### src/rtl/switch_fifo.sv
// switch_fifo: button-driven byte queue. The push button captures the switch
// bits and the pop button moves the oldest entry onto the green LEDs. The red
// LEDs preview the head entry. Both buttons are synchronised and
// edge-detected, so each press acts exactly once.
module switch_fifo #(
    parameter int DEPTH = 8,
    parameter int WIDTH = 8
) (
    input  logic                     clk,
    input  logic                     reset,
    input  logic [WIDTH-1:0]         switches,
    input  logic                     push_button,
    input  logic                     pop_button,
    output logic [WIDTH-1:0]         green_leds,
    output logic [WIDTH-1:0]         red_leds,
    output logic [$clog2(DEPTH):0]   count,
    output logic                     empty,
    output logic                     full,
    output logic                     overflow,
    output logic                     underflow
);

    localparam int AW = $clog2(DEPTH);
    localparam int CW = AW + 1;
    localparam logic [CW-1:0] CNT_ONE  = CW'(1);
    localparam logic [CW-1:0] CNT_FULL = CW'(DEPTH);
    localparam logic [AW-1:0] PTR_ONE  = AW'(1);

    logic push_r1_q, push_r2_q, push_r3_q;
    logic push_r1_d, push_r2_d, push_r3_d;
    logic pop_r1_q, pop_r2_q, pop_r3_q;
    logic pop_r1_d, pop_r2_d, pop_r3_d;

    logic [WIDTH-1:0] mem_q [DEPTH];
    logic [AW-1:0]    wp_q, wp_d;
    logic [AW-1:0]    rp_q, rp_d;
    logic [CW-1:0]    count_q, count_d;
    logic [WIDTH-1:0] green_leds_q, green_leds_d;
    logic             overflow_q, overflow_d;
    logic             underflow_q, underflow_d;

    logic push_pulse, pop_pulse;
    logic do_push, do_pop;
    logic is_empty, is_full;

    // Synchroniser chains: three flops per button, pulse taken from the last two.
    always_comb begin
        push_r1_d = push_button;
        push_r2_d = push_r1_q;
        push_r3_d = push_r2_q;
        pop_r1_d  = pop_button;
        pop_r2_d  = pop_r1_q;
        pop_r3_d  = pop_r2_q;
    end

    assign push_pulse = push_r2_q & ~push_r3_q;
    assign pop_pulse  = pop_r2_q & ~pop_r3_q;

    assign is_empty = (count_q == '0);
    assign is_full  = (count_q == CNT_FULL);

    // A pop on a full queue frees the slot, so the simultaneous push is kept;
    // a pop on an empty queue never reads through the same-edge push.
    assign do_pop  = pop_pulse & ~is_empty;
    assign do_push = push_pulse & (~is_full | pop_pulse);

    // Next-state for pointers, occupancy, output latch and sticky error flags.
    always_comb begin
        wp_d         = wp_q;
        rp_d         = rp_q;
        count_d      = count_q;
        green_leds_d = green_leds_q;
        overflow_d   = overflow_q;
        underflow_d  = underflow_q;

        if (do_push) begin
            wp_d = wp_q + PTR_ONE;
        end
        if (do_pop) begin
            rp_d         = rp_q + PTR_ONE;
            green_leds_d = mem_q[rp_q];
        end

        case ({do_push, do_pop})
            2'b10:   count_d = count_q + CNT_ONE;
            2'b01:   count_d = count_q - CNT_ONE;
            default: count_d = count_q;
        endcase

        if (push_pulse && is_full && !pop_pulse) begin
            overflow_d = 1'b1;
        end
        if (pop_pulse && is_empty) begin
            underflow_d = 1'b1;
        end
    end

    // Control and conditioning registers, synchronously cleared by reset.
    always_ff @(posedge clk) begin
        if (!reset) begin
            push_r1_q    <= 1'b0;
            push_r2_q    <= 1'b0;
            push_r3_q    <= 1'b0;
            pop_r1_q     <= 1'b0;
            pop_r2_q     <= 1'b0;
            pop_r3_q     <= 1'b0;
            wp_q         <= '0;
            rp_q         <= '0;
            count_q      <= '0;
            green_leds_q <= '0;
            overflow_q   <= 1'b0;
            underflow_q  <= 1'b0;
        end else begin
            push_r1_q    <= push_r1_d;
            push_r2_q    <= push_r2_d;
            push_r3_q    <= push_r3_d;
            pop_r1_q     <= pop_r1_d;
            pop_r2_q     <= pop_r2_d;
            pop_r3_q     <= pop_r3_d;
            wp_q         <= wp_d;
            rp_q         <= rp_d;
            count_q      <= count_d;
            green_leds_q <= green_leds_d;
            overflow_q   <= overflow_d;
            underflow_q  <= underflow_d;
        end
    end

    // Storage array is not reset; writes are suppressed while reset is low.
    always_ff @(posedge clk) begin
        if (reset && do_push) begin
            mem_q[wp_q] <= switches;
        end
    end

    assign green_leds = green_leds_q;
    assign red_leds   = is_empty ? '0 : mem_q[rp_q];
    assign count      = count_q;
    assign empty      = is_empty;
    assign full       = is_full;
    assign overflow   = overflow_q;
    assign underflow  = underflow_q;

endmodule

### config.mk
export PLATFORM = ihp-sg13g2
export DESIGN_NAME = switch_fifo
export DESIGN_NICKNAME = d
export VERILOG_FILES = /design/src/rtl/switch_fifo.sv
export SDC_FILE = /design/constraint.sdc
export NUM_CORES = 1
export LEC_CHECK = 0
export BUFFER_PORTS_ARGS = -buffer_cell sg13g2_buf_4
export CAP_MARGIN = 30
export CELL_PAD_IN_SITES_DETAIL_PLACEMENT = 0
export CELL_PAD_IN_SITES_GLOBAL_PLACEMENT = 1
export CORE_ASPECT_RATIO = 0.7
export CORE_MARGIN = 17
export CORE_UTILIZATION = 46
export DETAILED_ROUTE_END_ITERATION = 16
export HOLD_SLACK_MARGIN = 0.1
export PLACE_DENSITY_LB_ADDON = 0.12
export SLEW_MARGIN = 20
export SYNTH_ARGS = -nofsm -noshare
export SYNTH_HDL_FRONTEND = slang
export SYNTH_SLANG_ARGS = --single-unit
### constraint.sdc
create_clock -name clk -period 1.25 [get_ports clk]
set_input_delay 0 -clock clk [delete_from_list [all_inputs] [get_ports clk]]
set_output_delay 0 -clock clk [all_outputs]
set_load 0.1 [all_outputs]
======== Word-level counts from Yosys, hierarchy flattened ========
Memories as Yosys holds them, arrays and structs flattened. A register that Yosys moved wholly into a read port is not among the register bits.
Index checks and enable logic that the tools add are counted.
operators by class
  add/subtract/negate cells ............... 4
  multiply operators ...................... 0
  divide/modulo/power cells ............... 0
  order comparisons ....................... 0
  equal/unequal tests ..................... 3
  shift operators ......................... 0
  multiplexer cells ....................... 6
  bitwise gates (word level) .............. 9
  reduce and logical (&&, ||, !) cells .... 7
operator list
  operator                                                                count
  8-bit two-way mux                                                       1
  4-bit one-hot mux with 2 select lines                                   1
  3-bit by 1-bit adder with 3-bit output (second input constant)          2
  3-bit two-way mux                                                       2
  4-bit by 1-bit adder with 4-bit output (second input constant)          1
  1-bit bitwise AND                                                       4
  4-bit equality test (second input constant)                             1
  1-bit logical AND                                                       4
  4-bit logical NOT                                                       1
  1-bit NOT                                                               4
  4-bit by 1-bit subtractor with 4-bit output (second input constant)     1
  2-bit by 1-bit equality test with 1-bit output (second input constant)  1
  2-bit equality test (second input constant)                             1
  1-bit two-way mux                                                       2
  2-bit nonzero test                                                      1
  1-bit logical NOT                                                       1
  1-bit bitwise OR                                                        1
word-level totals
  register bits after elaboration ......... 26
  bits in latches ......................... 0
  bits in writable memories ............... 64
  memory bits (read-only) ................. 0
  logic and storage cells ................. 42
  memories kept ........................... 1
memory list
  memory  depth  width  read ports  clocked after memory_dff  write ports  RTL line  text
  mem_q   8      8      1           1                         1            34        logic [WIDTH-1:0] mem_q [DEPTH];

======== Depth between registers and ports, before layout ========
  depth in word-level cells ............... 7
  mapped depth ............................ 7
  mapped depth without buffers ............ 5

======== Least setup slack after synthesis ========
OpenSTA, ideal clock, no wires.
  path kind ............................... flip-flop to flip-flop
  start ................................... register count_q[0], in the netlist count[0]
  end ..................................... register green_leds_q[0], in the netlist green_leds[0] (read register of mem_q)
  library setup time ...................... 0.120 ns
  data arrival time ....................... 1.508 ns
  data required time ...................... 1.130 ns
  slack ................................... -0.378 ns
  stages on the path, launching flop included .. 8
  path buffers ............................ 2
  cell sequence ........................... dfrbpq_1 -> buf_4 -> or4_1 -> buf_2 -> inv_2 -> nor3_1 -> a22oi_1 -> inv_1
on the way
  word-level cells in the longest chain between the ends .. 3
ends and longest elaborated chain
  what                    RTL line  text
  from (decl)             37        logic [CW-1:0] count_q, count_d;
  from (signal assigned)  122       count_q <= count_d;
  4-bit logical NOT       59        assign is_empty = (count_q == '0);
  via empty               17        output logic empty,
  1-bit NOT               64        assign do_pop = pop_pulse & ~is_empty;
  1-bit bitwise AND       64
  to (decl)               38        logic [WIDTH-1:0] green_leds_q, green_leds_d;
The timed path passes the listed nets, and every way through them passes these cells.
A chain may end at the register's enable or synchronous reset.

==> results.py <==
metrics = {
    "yosys": {
        "ys_seq_area_share_pct": 59.2,
        "ys_ff_latch": 93,
        "synth_cell_types": 30,
        "ys.warnings.count": 1,
        "syn-cell-area_sq_um": 7700,
        "synth_cells": 308,
        "syn_avg_cell_area_sq_um": 25.0,
    },
    "power_and_ir_drop": {
        "power_density_nw_per_um2": 760,
        "peakVddDrop_mv": 6.70,
        "power_mw": 7.78,
        "p_leak_nw": 461,
    },
    "global_route": {
        "grt-ovfl-total": 0,
        "antenna_found_initial": 0,
        "track_usage_pct": 6.86,
        "grt_pass1_vias": 2906,
        "grt_pass1_wl_mm": 19.9,
        "grt_max_degree": 17,
    },
    "place": {
        "gp_congestion": 0.456,
        "dpl.hpwl_mm": 9.00,
        "dp_cells": 439,
        "port_buffers": 35,
        "place_area_sq_um": 8970,
    },
    "routing": {
        "dr.pass1.iters": 4,
        "drc": 0,
        "drt-total-wl_mm": 12.9,
        "dr_total_vias": 2711,
        "metal2Wirelength_mm": 6.46,
        "wl_per_cell_microns": 26.3,
        "routed-wl-metal4_microns": 86,
        "ant_nets": 0,
        "wl_metal3_mm": 6.36,
        "vias_per_cell": 5.53,
        "drtIter0Drc": 130,
    },
    "timing": {
        "relSlewSlack_pct": 87.1,
        "drv_slew": 0,
        "hold_violations": 0,
        "clock_skew_ns": 0.00346,
        "min_period_over_period_pct": 99.9,
        "fin_crit_ns": 1.25,
        "setup_viol": 0,
        "fmax_ghz": 0.801,
        "tightest_slew_ns": 0.322,
        "rsz0062_at_grt": "yes",
        "hold-worst-slack_ns": 0.263,
        "drv_fanout": 1,
        "fin_tns_setup_ns": 0,
    },
    "setup_path": {
        "end_kind": "output port",
        "critPathMaxStageDelay_ns": 0.23,
        "crit_fanout": 8,
        "crit_chain": "buf_8 > mux4_1 > mux2_2 > and2_1 > buf_8",
        "crit_buf_inv": 2,
        "cp.arrival_ns": 1.25,
        "reg2regPathDepth": 5,
        "r2r_start": "wp_q[1]",
        "reg2reg_to": "mem_q[7][7]",
        "cpMostUsedCell": "buf_8",
        "critPathKind": "reg2out",
        "required_ns": 1.25,
        "critPathLaunchType": "flop",
        "r2r_slack_ns": 0.12,
        "cp_slowest_cell": "mux4_1",
        "crit_family": "multiplexers",
    },
    "clock_network": {
        "clkLatencyLatePin_ns": 0.30,
        "cts_root_buffer": "buf_8",
        "cts_sinks": 93,
        "cts_tree": "done",
        "cts_max_level": 4,
        "cts_max_path_buffers": 2,
        "numCtsBuffers": 17,
        "cts.clk_slew.worst_paths_ns": 0.03,
    },
    "min_path": {
        "hold_depth": 1,
        "min_path_type": "reg2reg",
        "hold_end": "push_r2_q",
        "min_from": "push_r1_q",
    },
    "finish": {
        "drive_gt1_share_pct": 17.1,
        "fin_area_sq_um": 10200,
        "fin_cells": 490,
        "syn2layout_area_growth_pct": 33.0,
        "diodes": 0,
        "final_nets": 489,
        "fill_cells": 759,
    },
    "outcome": {
        "status": "finished, violations left",
        "violations": "fanout limit",
    },
    "run": {
        "max-cap-violations": 0,
    },
    "floorplan": {
        "die_area_sq_um": 26800,
        "chipWidth_microns": 189,
        "design.core.area_sq_um": 16300,
        "die_h_microns": 142,
        "rows": 28,
        "io_pins": 36,
        "taps": 0,
        "start_util_pct": 47.2,
    },
}
[routing by layer]
| layer | GRT usage [%] | part of all wire [%] | up-vias |
|---|---|---|---|
| Metal5 | 0 | 0 | - |
| Metal4 | 0 | 0.67 | 0 |
| Metal3 | 11.8 | 49 | 29 |
| Metal2 | 16.2 | 50 | 1211 |
| Metal1 | - | - | 1471 |
[cell type report]
type	count	area [sq um]	share of cell area, %
flip-flops and latches	93	4570	44.6
repair buffers	79	1170	11.4
clock inverters	3	16.3	0.160
tie cells	93	675	6.59
inverters	11	72.6	0.709
multi-input cells	182	2900	28.3
clock buffers	29	836	8.17
[power breakdown]
group | internal (mW) | total [mW] | switching, mW
Clock | 2.03 | 2.97 | 0.940
Sequential | 4.19 | 4.24 | 0.0432
Combinational | 0.280 | 0.568 | 0.288
[cells in the final DEF, fill, tap and decap left out]
cell type | Yosys | final
tiehi | 1 | 93
dfrbpq_1 | 93 | 88
mux2_1 | 74 | 70
buf_4 | 3 | 35
buf_1 | 8 | 28
and2_1 | 19 | 18
buf_16 | 0 | 17
mux4_1 | 16 | 16
inv_1 | 10 | 13
dlygate4sd3_1 | 0 | 13
buf_8 | 0 | 12
nand4_1 | 10 | 10
nor2_1 | 10 | 10
a22oi_1 | 9 | 9
a21oi_1 | 8 | 8
nand3_1 | 7 | 7
dfrbpq_2 | 0 | 5
mux2_2 | 0 | 4
nor2b_1 | 5 | 4
nand2b_1 | 3 | 3
or4_1 | 4 | 3
o21ai_1 | 3 | 3
buf_2 | 10 | 3
nor3_2 | 1 | 2
nand2_1 | 2 | 2
xor2_1 | 2 | 2
a21o_1 | 2 | 2
or4_2 | 0 | 1
inv_8 | 0 | 1
and2_2 | 0 | 1
nor2b_2 | 0 | 1
and3_2 | 1 | 1
nor4_2 | 1 | 1
xnor2_1 | 1 | 1
and4_1 | 1 | 1
and3_1 | 1 | 1
nor4_1 | 1 | 1
[stage by stage]
| stage | utilization (%) | setup slack, ns |
|---|---|---|
| 2_1_floorplan | - | -0.0563 |
| 3_3_place_gp | 55.0 | 0.0975 |
| 3_5_place_dp | 55.0 | 0.0484 |
| 4_1_cts | 62.3 | -0.0226 |
| 5_1_grt | 62.8 | -0.0799 |
| 6_report | 62.8 | 0.000918 |
[cell usage after synthesis (all sizes together)]
cell / instances / share of area [%]
xor2: 2 / 0.38
inv: 11 / 0.80
mux2: 74 / 17
nand2b: 3 / 0.35
tiehi: 1 / 0.094
o21ai: 3 / 0.35
and2: 19 / 2.2
and3: 2 / 0.33
or4: 4 / 0.75
and4: 1 / 0.19
nor2: 10 / 0.94
nor3: 2 / 0.33
buf: 21 / 2.5
nand3: 7 / 0.83
a22oi: 9 / 1.3
xnor2: 1 / 0.19
mux4: 16 / 7.9
nand2: 2 / 0.19
a21oi: 8 / 0.94
nand4: 10 / 1.4
nor2b: 5 / 0.59
nor4: 2 / 0.42
a21o: 2 / 0.33
dfrbpq: 93 / 59
[worst register-to-register path: stages, from the launching register on]
cell,delay (ns)
dfrbpq_1,0.20
and2_1,0.12
nand2_1,0.10
nor4_2,0.15
buf_2,0.22
mux2_1,0.21
[registers in the layout, indices dropped and copies added (netlist names), named ones only]
name        count
underflow       1
push_r2_q       1
push_r3_q       1
green_leds      8
rp_q            3
mem_q          64
overflow        1
pop_r1_q        1
pop_r3_q        1
count           4
pop_r2_q        1
wp_q            3
push_r1_q       1
[worst max path at each step]
stage              start  slack, ns  cells after the start     endpoint
2_1_floorplan   count[0]      -0.06                      5  mem_q[7][0]
3_3_place_gp   push_r2_q        0.1                      6     count[2]
3_5_place_dp   push_r2_q       0.05                      6     count[2]
4_1_cts             flop      -0.02                      5  red_leds[5]
5_1_grt             flop      -0.08                      5  red_leds[0]
6_report            flop     0.0009                      5  red_leds[6]
[logic make-up after synthesis]
kind of cell           count (synthesis)  synth area share [%]
AO/OA/AOI/OAI                         22                  2.90
XOR/XNOR                               3                 0.566
buffers and inverters                 32                  3.30
flip-flops                            93                  59.2
multiplexers                          90                  25.4
other                                  1                0.0943
AND/OR/NAND/NOR                       67                  8.58
[repair_timing]
action | in CTS | in global routing
pin swaps | 0 | 1
setup endpoints to repair | 8 | 31
hold endpoints to repair | 79 | 0
setup buffers | 3 | 3
gates resized for setup | 17 | 6
hold buffers | 13 | 0
Power figures use the tool's default switching activity.
